==> src/rtl/hsv_to_rgb565_if.sv <==
// Stream bundle for the HSV -> RGB565 converter: an HSV input stream and an
// RGB565 output stream.
// Handshake: a beat transfers on a rising clk edge where valid & ready are both
// 1. A producer holds valid and its data stable until that transfer. Ready may
// depend combinationally on the consumer's state.
interface hsv_to_rgb565_if;
  logic       in_valid;
  logic       in_ready;
  logic [8:0] h_data;
  logic [7:0] s_data;
  logic [7:0] v_data;
  logic       out_valid;
  logic       out_ready;
  logic [4:0] r_data;
  logic [5:0] g_data;
  logic [4:0] b_data;

  // Converter side: consumes HSV and produces RGB565.
  modport slave (
    input  in_valid, h_data, s_data, v_data, out_ready,
    output in_ready, out_valid, r_data, g_data, b_data
  );

  // Environment side: produces HSV and consumes RGB565.
  modport master (
    output in_valid, h_data, s_data, v_data, out_ready,
    input  in_ready, out_valid, r_data, g_data, b_data
  );
endinterface

==> src/rtl/hsv_to_rgb565.sv <==
// Three-stage pipelined HSV -> RGB565 converter with global-stall backpressure
// and a counter of completed output transfers.
module hsv_to_rgb565 #(
  parameter int CNT_W = 16
) (
  input  logic             clk,
  input  logic             reset_n,
  hsv_to_rgb565_if.slave   bus,
  output logic [CNT_W-1:0] pix_cnt
);

  // Global enable: the whole pipe advances when the output slot is free or draining.
  logic w_en;

  // Stage 1 registers
  logic       r_s1_valid;
  logic [2:0] r_s1_sector;
  logic [5:0] r_s1_f;
  logic [7:0] r_s1_s;
  logic [7:0] r_s1_v;

  // Stage 2 registers
  logic       r_s2_valid;
  logic [2:0] r_s2_sector;
  logic [7:0] r_s2_p;
  logic [7:0] r_s2_q;
  logic [7:0] r_s2_t;
  logic [7:0] r_s2_v;

  // Stage 3 (output) registers
  logic             r_s3_valid;
  logic [4:0]       r_r;
  logic [5:0]       r_g;
  logic [4:0]       r_b;
  logic [CNT_W-1:0] r_pix_cnt;

  // Combinational stage results
  logic [8:0] w_hw;
  logic [8:0] w_base;
  logic [2:0] w_sector;
  logic [5:0] w_f;
  logic [7:0] w_p;
  logic [7:0] w_q;
  logic [7:0] w_t;
  logic [4:0] w_r;
  logic [5:0] w_g;
  logic [4:0] w_b;

  assign w_en         = bus.out_ready | ~r_s3_valid;
  assign bus.in_ready = w_en;
  assign bus.out_valid = r_s3_valid;
  assign bus.r_data   = r_r;
  assign bus.g_data   = r_g;
  assign bus.b_data   = r_b;
  assign pix_cnt      = r_pix_cnt;

  // Stage 1 logic: fold hue into 0..359, then find the 60-degree sector and offset.
  always_comb begin
    w_hw     = (bus.h_data >= 9'd360) ? (bus.h_data - 9'd360) : bus.h_data;
    w_sector = 3'd5;
    w_base   = 9'd300;
    if (w_hw < 9'd60) begin
      w_sector = 3'd0;
      w_base   = 9'd0;
    end else if (w_hw < 9'd120) begin
      w_sector = 3'd1;
      w_base   = 9'd60;
    end else if (w_hw < 9'd180) begin
      w_sector = 3'd2;
      w_base   = 9'd120;
    end else if (w_hw < 9'd240) begin
      w_sector = 3'd3;
      w_base   = 9'd180;
    end else if (w_hw < 9'd300) begin
      w_sector = 3'd4;
      w_base   = 9'd240;
    end
    w_f = 6'(w_hw - w_base);
  end

  // Stage 2 logic: p/q/t with floor division; 18-bit products cannot overflow (max 65025).
  always_comb begin
    w_p = 8'((18'(r_s1_v) * (18'd255 - 18'(r_s1_s))) / 18'd255);
    w_q = 8'((18'(r_s1_v) *
              (18'd255 - (18'(r_s1_s) * 18'(r_s1_f)) / 18'd60)) / 18'd255);
    w_t = 8'((18'(r_s1_v) *
              (18'd255 - (18'(r_s1_s) * (18'd60 - 18'(r_s1_f))) / 18'd60)) / 18'd255);
  end

  // Stage 3 logic: route p/q/t/v to R/G/B by sector and truncate to 5/6/5 bits.
  always_comb begin
    w_r = r_s2_v[7:3];
    w_g = r_s2_p[7:2];
    w_b = r_s2_q[7:3];
    case (r_s2_sector)
      3'd0: begin w_r = r_s2_v[7:3]; w_g = r_s2_t[7:2]; w_b = r_s2_p[7:3]; end
      3'd1: begin w_r = r_s2_q[7:3]; w_g = r_s2_v[7:2]; w_b = r_s2_p[7:3]; end
      3'd2: begin w_r = r_s2_p[7:3]; w_g = r_s2_v[7:2]; w_b = r_s2_t[7:3]; end
      3'd3: begin w_r = r_s2_p[7:3]; w_g = r_s2_q[7:2]; w_b = r_s2_v[7:3]; end
      3'd4: begin w_r = r_s2_t[7:3]; w_g = r_s2_p[7:2]; w_b = r_s2_v[7:3]; end
      default: begin w_r = r_s2_v[7:3]; w_g = r_s2_p[7:2]; w_b = r_s2_q[7:3]; end
    endcase
  end

  // Pipeline registers: all stages shift together on w_en, bubbles included.
  always_ff @(posedge clk or negedge reset_n) begin
    if (!reset_n) begin
      r_s1_valid  <= 1'b0;
      r_s1_sector <= 3'd0;
      r_s1_f      <= 6'd0;
      r_s1_s      <= 8'd0;
      r_s1_v      <= 8'd0;
      r_s2_valid  <= 1'b0;
      r_s2_sector <= 3'd0;
      r_s2_p      <= 8'd0;
      r_s2_q      <= 8'd0;
      r_s2_t      <= 8'd0;
      r_s2_v      <= 8'd0;
      r_s3_valid  <= 1'b0;
      r_r         <= 5'd0;
      r_g         <= 6'd0;
      r_b         <= 5'd0;
    end else if (w_en) begin
      r_s1_valid  <= bus.in_valid;
      r_s1_sector <= w_sector;
      r_s1_f      <= w_f;
      r_s1_s      <= bus.s_data;
      r_s1_v      <= bus.v_data;
      r_s2_valid  <= r_s1_valid;
      r_s2_sector <= r_s1_sector;
      r_s2_p      <= w_p;
      r_s2_q      <= w_q;
      r_s2_t      <= w_t;
      r_s2_v      <= r_s1_v;
      r_s3_valid  <= r_s2_valid;
      r_r         <= w_r;
      r_g         <= w_g;
      r_b         <= w_b;
    end
  end

  // Output transfer counter, wraps naturally at all-ones.
  always_ff @(posedge clk or negedge reset_n) begin
    if (!reset_n) begin
      r_pix_cnt <= '0;
    end else if (r_s3_valid && bus.out_ready) begin
      r_pix_cnt <= r_pix_cnt + CNT_W'(1);
    end
  end

endmodule
==> src/flat_wrapper.sv <==
// flat-port wrapper written by rule: the top's interface ports become plain ports
module hsv_to_rgb565_flat 
#(
  parameter int CNT_W = 16
)
  (clk, reset_n, pix_cnt, bus_in_valid, bus_h_data, bus_s_data, bus_v_data, bus_out_ready, bus_in_ready, bus_out_valid, bus_r_data, bus_g_data, bus_b_data);
  hsv_to_rgb565_if bus_i ();
  input  logic clk;
  input  logic reset_n;
  output logic [CNT_W-1:0] pix_cnt;
  input wire logic [$bits(bus_i.in_valid)-1:0] bus_in_valid;
  input wire logic [$bits(bus_i.h_data)-1:0] bus_h_data;
  input wire logic [$bits(bus_i.s_data)-1:0] bus_s_data;
  input wire logic [$bits(bus_i.v_data)-1:0] bus_v_data;
  input wire logic [$bits(bus_i.out_ready)-1:0] bus_out_ready;
  output wire logic [$bits(bus_i.in_ready)-1:0] bus_in_ready;
  output wire logic [$bits(bus_i.out_valid)-1:0] bus_out_valid;
  output wire logic [$bits(bus_i.r_data)-1:0] bus_r_data;
  output wire logic [$bits(bus_i.g_data)-1:0] bus_g_data;
  output wire logic [$bits(bus_i.b_data)-1:0] bus_b_data;
  assign bus_i.in_valid = bus_in_valid;
  assign bus_i.h_data = bus_h_data;
  assign bus_i.s_data = bus_s_data;
  assign bus_i.v_data = bus_v_data;
  assign bus_i.out_ready = bus_out_ready;
  assign bus_in_ready = bus_i.in_ready;
  assign bus_out_valid = bus_i.out_valid;
  assign bus_r_data = bus_i.r_data;
  assign bus_g_data = bus_i.g_data;
  assign bus_b_data = bus_i.b_data;
  hsv_to_rgb565 #(.CNT_W(CNT_W)) u_core (.clk(clk), .reset_n(reset_n), .bus(bus_i), .pix_cnt(pix_cnt));
endmodule
==> config.mk <==
export PLATFORM = asap7
export DESIGN_NAME = hsv_to_rgb565_flat
export DESIGN_NICKNAME = d
export VERILOG_FILES = /design/src/rtl/hsv_to_rgb565_if.sv /design/src/rtl/hsv_to_rgb565.sv /design/src/flat_wrapper.sv
export SDC_FILE = /design/constraint.sdc
export NUM_CORES = 1
export LEC_CHECK = 0
export BUFFER_PORTS_ARGS = -buffer_cell BUFx2_ASAP7_75t_R
export CORE_ASPECT_RATIO = 1.25
export CORE_MARGIN = 1
export CORE_UTILIZATION = 40
export CORNER = TC
export DETAILED_ROUTE_END_ITERATION = 10
export PLACE_DENSITY = 0.67
export SLEW_MARGIN = 10
export SYNTH_ARGS = -nofsm -noshare
export SYNTH_HDL_FRONTEND = slang
export SYNTH_SLANG_ARGS = --single-unit
==> constraint.sdc <==
# times in ps, capacitances in fF
create_clock -name clk -period 4230 [get_ports clk]
set_input_delay 211.5 -clock clk [delete_from_list [all_inputs] [get_ports clk]]
set_output_delay 211.5 -clock clk [all_outputs]
set_load 0.5 [all_outputs]
==> results of run 1 <==
[worst register-to-register path: cells and delay by family (launching register included)]
kind,cells,stage delay (ps)
buffers and inverters,5,97
AO/OA/AOI/OAI,23,893
adder cells (fa/ha/maj),22,975
flip-flops,1,123
XOR/XNOR,13,560
AND/OR/NAND/NOR,22,759
[per-layer routing]
layer  vias to the layer above  GRT usage (%)  wire, µm
M1                        8389              -         -
M2                       12640          18.60      2247
M3                         870          18.94      3383
M4                          46         0.9700       389
M5                           2         0.5453        32
M6                           0              0         1
M7                           -              0         0
[stage by stage]
| stage | cell area, µm² | setup WS (ps) | utilization (%) |
|---|---|---|---|
| floorplan | 314.7 | 1160 | - |
| global placement | 318.2 | 871.2 | 41.17 |
| detailed placement | 318.2 | 831.2 | 41.17 |
| CTS | 320.8 | 823.4 | 41.50 |
| global route | 320.8 | 703.4 | 41.50 |
| finish | 320.8 | 816.9 | 41.50 |
[worst max path at each step]
stage | cells past startpoint | slack, ps | end | start
floorplan | 94 | 1160 | u_core.r_s2_t[2] | u_core.r_s1_f[0]
global placement | 88 | 871 | u_core.r_s2_t[2] | u_core.r_s1_f[1]
detailed placement | 85 | 831 | u_core.r_s2_t[2] | u_core.r_s1_f[1]
CTS | 85 | 823 | u_core.r_s2_t[2] | u_core.r_s1_f[1]
global route | 85 | 703 | u_core.r_s2_t[2] | u_core.r_s1_f[1]
finish | 85 | 817 | u_core.r_s2_t[2] | u_core.r_s1_f[1]
[cell families (layout without fill, tap and decap cells)]
family / count (synthesis) / in the layout / synth area share (%)
flops: 87 / 87 / 10.61
other cells: 1 / 87 / 0.01407
fa+ha+maj: 281 / 281 / 16.36
xor+xnor: 335 / 335 / 17.30
buf+inv: 514 / 489 / 8.587
compound gates: 517 / 517 / 19.59
simple gates: 932 / 932 / 27.54
[cells in the final DEF (no fill, tap or decap), types with 4 or more instances in the layout]
cell type	netlist	final
AO21x1	138	138
AOI22x1	5	5
AO222x2	4	4
OR4x1	39	39
BUFx2	109	62
AND4x1	34	34
NAND2x1	108	108
AND5x1	16	16
NOR2x1	228	228
XNOR2x2	239	239
AO211x2	12	12
OA22x2	16	16
DFFASRHQNx1	87	87
MAJx2	89	89
OA31x2	10	10
FAx1	192	192
AO31x2	7	7
OA21x2	103	103
BUFx8	0	10
TIEHIx1	1	87
AO32x1	12	12
AND2x2	194	194
OA211x2	49	49
OAI22x1	19	19
XOR2x2	93	93
AND3x1	77	77
OR5x1	6	6
AOI21x1	50	50
AOI211x1	11	11
INVx1	387	386
NAND3x1	8	8
AO22x1	16	16
OR3x1	113	113
OAI21x1	45	45
NOR3x1	16	16
AO221x1	14	14
BUFx3	12	24
OR2x2	84	84
[final cells by class]
type	count	area, µm²
Inverter	388	17.01
Timing Repair Buffer	85	6.546
Multi-Input combinational cell	2065	251.2
Tie cell	87	3.805
Clock buffer	11	1.823
Fill cell	4040	452.2
Tap cell	230	6.707
Sequential cell	87	32.98
Clock inverter	5	0.7144
==> key figures, run 1 <==
Route
  – DRC: 0
  – Via density per instance: 7.421
  – DR vias: 21950
  – ANT nets after route: 0
  – Drt wl/cell: 2.047 µm
  – Final wirelength: 6.054 mm
  – Pre-Repair DR Iteration Count: 4
  – Initial drt markers: 487

Global route
  – First-pass GRT wire length: 9.922 mm
  – Grt total ovfl: 0
  – Vias in the first global route: 20390
  – Maximum number of pins on one net before global-route repair: 66
  – GRT Overall Usage: 8.174%

Synthesis
  – Register area share after synthesis: 10.61%
  – Avg Cell Area, Syn: 0.1166 µm²
  – YS warnings: 1
  – Cells after Synth: 2667
  – Top cells by count, synth: INVx1 (387), XNOR2x2 (239), NOR2x1 (228)
  – Synth async-reset ratio: 100.0%
  – Leading area contributor after synthesis: FAx1
  – Most numerous cell in the Yosys netlist: INVx1
  – Seq cells post-synth: 87
  – Netlist cell types: 50
  – Post-synth top area share: 12.61%
  – Mapped Area: 310.9 µm²
  – Top cells by area, synth: FAx1 (13%), XNOR2x2 (12%), DFFASRHQNx1 (11%)
  – Main flop type after synthesis: DFFASRHQNx1

Critical path
  – R2R Setup Slk: 817 ps
  – Worst setup EP type: flop
  – Crit Reg-Reg Startpoint: u_core.r_s1_f[1]
  – Top Family by Delay on Critical Path: adder cells
  – Cell repeated most along the worst path: MAJx2
  – Crit path buffers/inverters: 5
  – Worst Path Max Fanout: 17
  – Worst EP required: 4282 ps
  – Critical path type: flop to flop
  – Reg-to-reg critical path endpoint: u_core.r_s2_t[2]
  – Reg2Reg Depth: 85
  – Slowest stage delay, CP: 150 ps
  – Worst EP arrival: 3465 ps
  – Critical-path top delay cell: FAx1
  – Crit start category: flop

Clocking
  – # clock sinks: 87
  – Cts bufs inserted: 9
  – H-tree depth: 3
  – Clock Tree Buf Depth: 2
  – Resize count post-CTS: 0
  – CTS tree: done
  – Post-CTS Setup Bufs: 0
  – Skew-Pair Late Insertion Delay: 59 ps
  – Clock Pin Slew Worst Setup and Hold Paths: 20 ps
  – Hold buffer count at CTS: 0
  – CTS root buf: BUFx8

Floorplanning
  – Core box area: 773.0 µm²
  – Full die area: 893.4 µm²
  – Initial Util: 40.22%
  – Core Rows: 115
  – Die X: 26.94 µm
  – Die height: 33.17 µm
  – I/O pins: 63

Layout
  – Nets: 2944
  – Diode count: 0
  – Final cell count without fillers: 2958
  – Max reg flops: 16
  – Area growth from synthesis to layout: 3.175%
  – Share of cells above drive strength 1: 37.24%

Placement
  – GP Congestion: 0.5793
  – Port Buffers: 62
  – HPWL after DPL: 4.942 mm
  – Placed insts: 2942

Min path
  – Worst hold stages: 1
  – Hold Path Origin: u_core.r_s2_valid
  – Worst Hold Path EP: u_core.bus.out_valid
  – HP Class: flop to flop

Timing
  – Fin. Hold Viols: 0
  – Tcrit/Tclk final: 80.69%
  – Final Max Tran Viols: 0
  – Slew headroom: 24.01%
  – Unrepaired setup endpoints after global routing: false
  – Hold Slack: 52.37 ps
  – Layout Skew: 4.158 ps
  – Worst slew pin tran: 243.2 ps
  – Min Clock Period, post-route: 3413 ps
  – Fmax: 293.0 MHz
  – Setup TNS Final: 0 ps
  – Finish-stage setup viols: 0

Run status
  – Status: complete, no violations

Job
  – MaxCap Viol Count: 0
Power of run 1 is not shown: default switching activity piles up to over one toggle a cycle in this logic, so the estimate is an artifact.
==> inputs of run 2 (changes only) <==
==> constraint.sdc (replaced) <==
# times in ps, capacitances in fF
create_clock -name clk -period 3260 [get_ports clk]
set_input_delay 163 -clock clk [delete_from_list [all_inputs] [get_ports clk]]
set_output_delay 163 -clock clk [all_outputs]
set_load 0.5 [all_outputs]
==> run 2 against run 1 <==
Net effect: core utilization increased by 0.12 points; die area unchanged; first-iteration DRC count increased by 1.6%; sequential share of layout area about the same; setup slack got worse by 700 ps; worst hold slack got worse by 0.32 ps; cell area increased by 0.29%; wire length increased by 0.41%; clock skew decreased by 0.62 ps.
==> key figures, run 2 (synthesis results as in run 1) <==
Layout
  – Share of cells above drive strength 1: 37.55% (was 37.24%)
  – Final Util: 41.62% (was 41.50%)
  – Most common cell after layout, fill and taps aside: INVx1 (unchanged)
  – Nets: 2959 (was 2944)
  – Area growth from synthesis to layout: 3.475% (was 3.175%)
  – Highest-count cells in the layout ignoring fill and taps: INVx1 (386), XNOR2x2 (239), NOR2x1 (228) (unchanged)
  – Max reg flops: 16 (unchanged)
  – Diode count: 0 (unchanged)

Timing
  – Fmax: 318.1 MHz (was 293.0 MHz)
  – Finish-stage setup viols: 0 (unchanged)
  – Slew headroom: 26.25% (was 24.01%)
  – Layout Skew: 3.541 ps (was 4.158 ps)
  – Min Clock Period, post-route: 3143 ps (was 3413 ps)
  – Final Max Tran Viols: 0 (unchanged)
  – Tcrit/Tclk final: 96.42% (was 80.69%)
  – Worst slew pin tran: 236.0 ps (was 243.2 ps)
  – Setup TNS Final: 0 ps (unchanged)
  – Unrepaired setup endpoints after global routing: false (unchanged)
  – Fin. Hold Viols: 0 (unchanged)

Global route
  – Grt total ovfl: 0 (unchanged)
  – GRT Overall Usage: 8.175% (was 8.174%)
  – Vias in the first global route: 20150 (was 20390)
  – Maximum number of pins on one net before global-route repair: 76 (was 66)
  – First-pass GRT wire length: 9.871 mm (was 9.922 mm)

Floorplanning
  – Core Rows: 115 (unchanged)
  – I/O pins: 63 (unchanged)
  – Initial Util: 40.22% (unchanged)
  – Die height: 33.17 µm (unchanged)
  – Core box area: 773.0 µm² (unchanged)
  – Die X: 26.94 µm (unchanged)
  – Full die area: 893.4 µm² (unchanged)

Route
  – DR vias: 21890 (was 21950)
  – Final wirelength: 6.079 mm (was 6.054 mm)
  – Initial drt markers: 495 (was 487)
  – Via density per instance: 7.370 (was 7.421)
  – ANT nets after route: 0 (unchanged)
  – Pre-Repair DR Iteration Count: 4 (unchanged)
  – Drt wl/cell: 2.047 µm (about the same)
  – M2 WL: 2.241 mm (was 2.247 mm)
  – DRC: 0 (unchanged)
  – Wire length on M3: 3.408 mm (was 3.383 mm)
  – M4 wire length: 394 µm (was 389 µm)

Critical path
  – Slowest stage delay, CP: 72 ps (was 150 ps)
  – Critical-path top delay cell: DFFASRHQNx1 (was FAx1)
  – Worst setup EP type: flop (unchanged)
  – Critical path type: flop to flop (unchanged)
  – Cell repeated most along the worst path: MAJx2 (unchanged)
  – Crit start category: flop (unchanged)
  – Worst Path Max Fanout: 17 (unchanged)
  – Worst EP required: 3312 ps (was 4282 ps)
  – Worst EP arrival: 3195 ps (was 3465 ps)

Clocking
  – Clock Tree Buf Depth: 2 (unchanged)
  – CTS tree: done (unchanged)
  – CTS root buf: BUFx8 (unchanged)
  – Skew-Pair Late Insertion Delay: 57 ps (was 59 ps)
  – # clock sinks: 87 (unchanged)
  – Hold buffer count at CTS: 0 (unchanged)
  – Cts bufs inserted: 9 (unchanged)
  – Clock Pin Slew Worst Setup and Hold Paths: 18 ps (was 20 ps)
  – H-tree depth: 3 (unchanged)

Job
  – MaxCap Viol Count: 0 (unchanged)

Min path
  – HP Class: flop to flop (unchanged)

Run status
  – Status: complete, no violations (unchanged)

Placement
  – Port Buffers: 62 (unchanged)
  – HPWL after DPL: 4.984 mm (was 4.942 mm)
  – GP Congestion: 0.5743 (was 0.5793)
run 2: changes by cell type in the layout (fill, tap and decap cells not counted), sizes merged:
cell,before,now
INV,392,391
CKINVDC,1,0
BUF,96,110
run 2: per-layer routing:
metal / vias to the layer above / global-route usage, %
M1: 8416 / -
M2: 12540 / 18.53
M3: 889 / 18.94
M4: 42 / 1.167
M5: 2 / 0.4167
M6: 0 / 0
M7: - / 0
run 2: timing repair:
action,CTS,global route
endpoints found under the setup margin,0,2
setup buffers,0,5
endpoints found under the hold margin,0,0
gates resized for setup,0,1
run 2: final cells by class:
class / count / area [µm²]
clock buffer: 10 / 1.779
tap: 230 / 6.707
clock inverter: 3 / 0.2479
fill: 3949 / 451.3
sequential: 87 / 32.98
tie: 87 / 3.805
inverter: 388 / 17.01
multi-input combinational: 2065 / 251.2
timing repair buffer: 100 / 7.975
run 2: per-stage QoR:
step | area [µm²] | setup WS (ps) | hold WS [ps] | instances
2_1_floorplan | 314.7 | 189.9 | 53.22 | 2753
3_3_place_gp | 319.2 | 70.03 | 54.49 | 2952
3_5_place_dp | 319.2 | 42.77 | 54.98 | 2952
4_1_cts | 321.2 | 37.58 | 51.81 | 2965
5_1_grt | 321.7 | 14.02 | 52.66 | 2970
6_report | 321.7 | 116.6 | 52.05 | 2970
run 2: final timing paths:
kind	start	endpoint	slack, ps	depth (start not counted)
min in group asynchronous	reset_n	u_core.bus.g_data[4]	115	1
min reg2reg	u_core.r_s2_valid	u_core.bus.out_valid	52	1
max in group asynchronous	reset_n	u_core.r_s1_v[1]	3014	2
max	u_core.r_s1_f[4]	u_core.r_s2_t[2]	117	94
max reg2reg	u_core.r_s1_f[4]	u_core.r_s2_t[2]	117	94
min	u_core.r_s2_valid	u_core.bus.out_valid	52	1
run 2: critical path, delay by kind of cell, from the launching register on:
family / cells / cell delay [ps]
compound gates: 23 / 698
xor+xnor: 11 / 432
fa+ha+maj: 24 / 824
buf+inv: 12 / 296
flops: 1 / 72
simple gates: 24 / 795
Power of run 2 is left out for the same reason.
==> inputs of run 3 (changes only) <==
--- a/config.mk
+++ b/config.mk
@@ -11,6 +11,7 @@
 export CORE_UTILIZATION = 40
 export CORNER = TC
 export DETAILED_ROUTE_END_ITERATION = 10
+export MAX_ROUTING_LAYER = M5
 export PLACE_DENSITY = 0.67
 export SLEW_MARGIN = 10
 export SYNTH_ARGS = -nofsm -noshare
==> run 3 against run 2 <==
Net effect: core utilization increased by 0.098 points; critical path type unchanged; non-clock buffer count increased by 1; fmax decreased by 0.26%; count of clock-buffer cells in the layout decreased by 1; critical path depth decreased by 2; critical endpoint unchanged; worst hold slack improved by 1.8 ps; sequential cell count unchanged; wire length increased by 0.59%.
==> key figures, run 3 (synthesis results as in run 1) <==
Run status
  – Status: complete, no violations (unchanged)

Global route
  – Maximum number of pins on one net before global-route repair: 76 (unchanged)
  – First-pass GRT wire length: 9.927 mm (was 9.871 mm)
  – GRT Overall Usage: 10.68% (was 8.175%)
  – Grt total ovfl: 0 (unchanged)
  – Vias in the first global route: 20320 (was 20150)

Timing
  – Layout Skew: 5.227 ps (was 3.541 ps)
  – Final Max Tran Viols: 0 (unchanged)
  – Fin. Hold Viols: 0 (unchanged)
  – Fmax: 317.3 MHz (was 318.1 MHz)
  – Unrepaired setup endpoints after global routing: false (unchanged)
  – Setup TNS Final: 0 ps (unchanged)
  – Finish-stage setup viols: 0 (unchanged)
  – Tcrit/Tclk final: 96.67% (was 96.42%)
  – Final Worst Setup Slack: 108.5 ps (was 116.6 ps)
  – Slew headroom: 23.12% (was 26.25%)
  – Worst slew pin tran: 246.0 ps (was 236.0 ps)
  – Min Clock Period, post-route: 3152 ps (was 3143 ps)

Critical path
  – Cell repeated most along the worst path: MAJx2 (unchanged)
  – Reg2Reg Depth: 92 (was 94)
  – Worst setup EP type: flop (unchanged)
  – Worst EP arrival: 3205 ps (was 3195 ps)
  – Crit start category: flop (unchanged)
  – Worst Path Max Fanout: 17 (unchanged)
  – Critical-path top delay cell: FAx1 (was DFFASRHQNx1)
  – R2R Setup Slk: 108 ps (was 117 ps)
  – Slowest stage delay, CP: 70 ps (was 72 ps)
  – Worst EP required: 3314 ps (was 3312 ps)
  – Critical path type: flop to flop (unchanged)

Layout
  – Final Instance Area: 322.5 µm² (was 321.7 µm²)
  – Fillers: 4006 (was 3949)
  – Max reg flops: 16 (unchanged)
  – Diode count: 0 (unchanged)
  – Final Util: 41.72% (was 41.62%)
  – Most common cell after layout, fill and taps aside: INVx1 (unchanged)
  – Nets: 2960 (was 2959)
  – Area growth from synthesis to layout: 3.719% (was 3.475%)
  – Share of cells above drive strength 1: 37.65% (was 37.55%)
  – Highest-count cells in the layout ignoring fill and taps: INVx1 (386), XNOR2x2 (239), NOR2x1 (228) (unchanged)

Floorplanning
  – I/O pins: 63 (unchanged)
  – Core box area: 773.0 µm² (unchanged)
  – Die X: 26.94 µm (unchanged)
  – Full die area: 893.4 µm² (unchanged)
  – Die height: 33.17 µm (unchanged)
  – Core Rows: 115 (unchanged)
  – Initial Util: 40.22% (unchanged)

Placement
  – Port Buffers: 62 (unchanged)
  – Worst slack, placed: 12.37 ps (was 42.77 ps)
  – Placed cell area: 319.2 µm² (about the same)
  – GP Congestion: 0.6281 (was 0.5743)
  – HPWL after DPL: 4.995 mm (was 4.984 mm)

Clocking
  – # clock sinks: 87 (unchanged)
  – Clock Tree Buf Depth: 2 (unchanged)
  – Skew-Pair Late Insertion Delay: 60 ps (was 57 ps)
  – CTS root buf: BUFx8 (unchanged)
  – H-tree depth: 3 (unchanged)
  – Clock Pin Slew Worst Setup and Hold Paths: 20 ps (was 18 ps)
  – CTS tree: done (unchanged)
  – Hold buffer count at CTS: 0 (unchanged)
  – Cts bufs inserted: 9 (unchanged)

Route
  – DR vias: 21880 (was 21890)
  – Via density per instance: 7.356 (was 7.370)
  – Final wirelength: 6.115 mm (was 6.079 mm)
  – ANT nets after route: 0 (unchanged)
  – M2 WL: 2.252 mm (was 2.241 mm)
  – Wire length on M3: 3.445 mm (was 3.408 mm)
  – Drt wl/cell: 2.056 µm (was 2.047 µm)
  – DRC: 0 (unchanged)
  – Pre-Repair DR Iteration Count: 4 (unchanged)
  – Initial drt markers: 476 (was 495)
  – M4 wire length: 386 µm (was 394 µm)

Min path
  – HP Class: flop to flop (unchanged)
  – Worst hold stages: 1 (unchanged)

Job
  – MaxCap Viol Count: 0 (unchanged)
-- run 3: timing repair --
action | in CTS | in global routing
endpoints found under the hold margin | 0 | 0
setup endpoints to repair | 0 | 2
resized for setup | 0 | 1
setup buffers | 0 | 6
-- run 3: final timing paths --
check | from | end
max | u_core.r_s1_f[0] | u_core.r_s2_t[2]
min | u_core.r_s2_valid | u_core.bus.out_valid
max reg2reg | u_core.r_s1_f[0] | u_core.r_s2_t[2]
min reg2reg | u_core.r_s2_valid | u_core.bus.out_valid
max in group asynchronous | reset_n | u_core.r_s1_v[5]
min in group asynchronous | reset_n | u_core.bus.g_data[5]
-- run 3: cell type report --
type	count	area, µm²	share of cell area [%]
timing repair buffer	101	8.004	2.482
clock inverter	7	1.181	0.3663
sequential	87	32.98	10.23
tie	87	3.805	1.180
tap	230	6.707	2.080
multi-input combinational	2065	251.2	77.90
clock buffer	9	1.575	0.4883
inverter	388	17.01	5.277
-- run 3: critical path, delay by kind of cell, from the launching register on --
| family | cells | cell delay [ps] |
|---|---|---|
| buffers and inverters | 10 | 236 |
| DFF | 1 | 63 |
| AOI/OAI and AO/OA | 23 | 706 |
| xor gates and xnor gates | 11 | 430 |
| adders and majority gates | 24 | 876 |
| and+or+nand+nor | 24 | 817 |
-- run 3: metrics by stage --
| stage | cells | hold WS, ps |
|---|---|---|
| CTS | 2968 | 54.60 |
| floorplan | 2753 | 53.22 |
| global route | 2974 | 56.98 |
| global placement | 2952 | 54.47 |
| finish | 2974 | 53.88 |
| detailed placement | 2952 | 55.18 |
-- run 3: per-layer routing --
metal / share of wire, % / GRT usage (%)
M2: 37 / 18.54
M4: 6.3 / 1.060
M6: 0 / -
M7: 0 / -
M5: 0.52 / 0.4433
M3: 56 / 19.11
Power of run 3 is left out for the same reason.
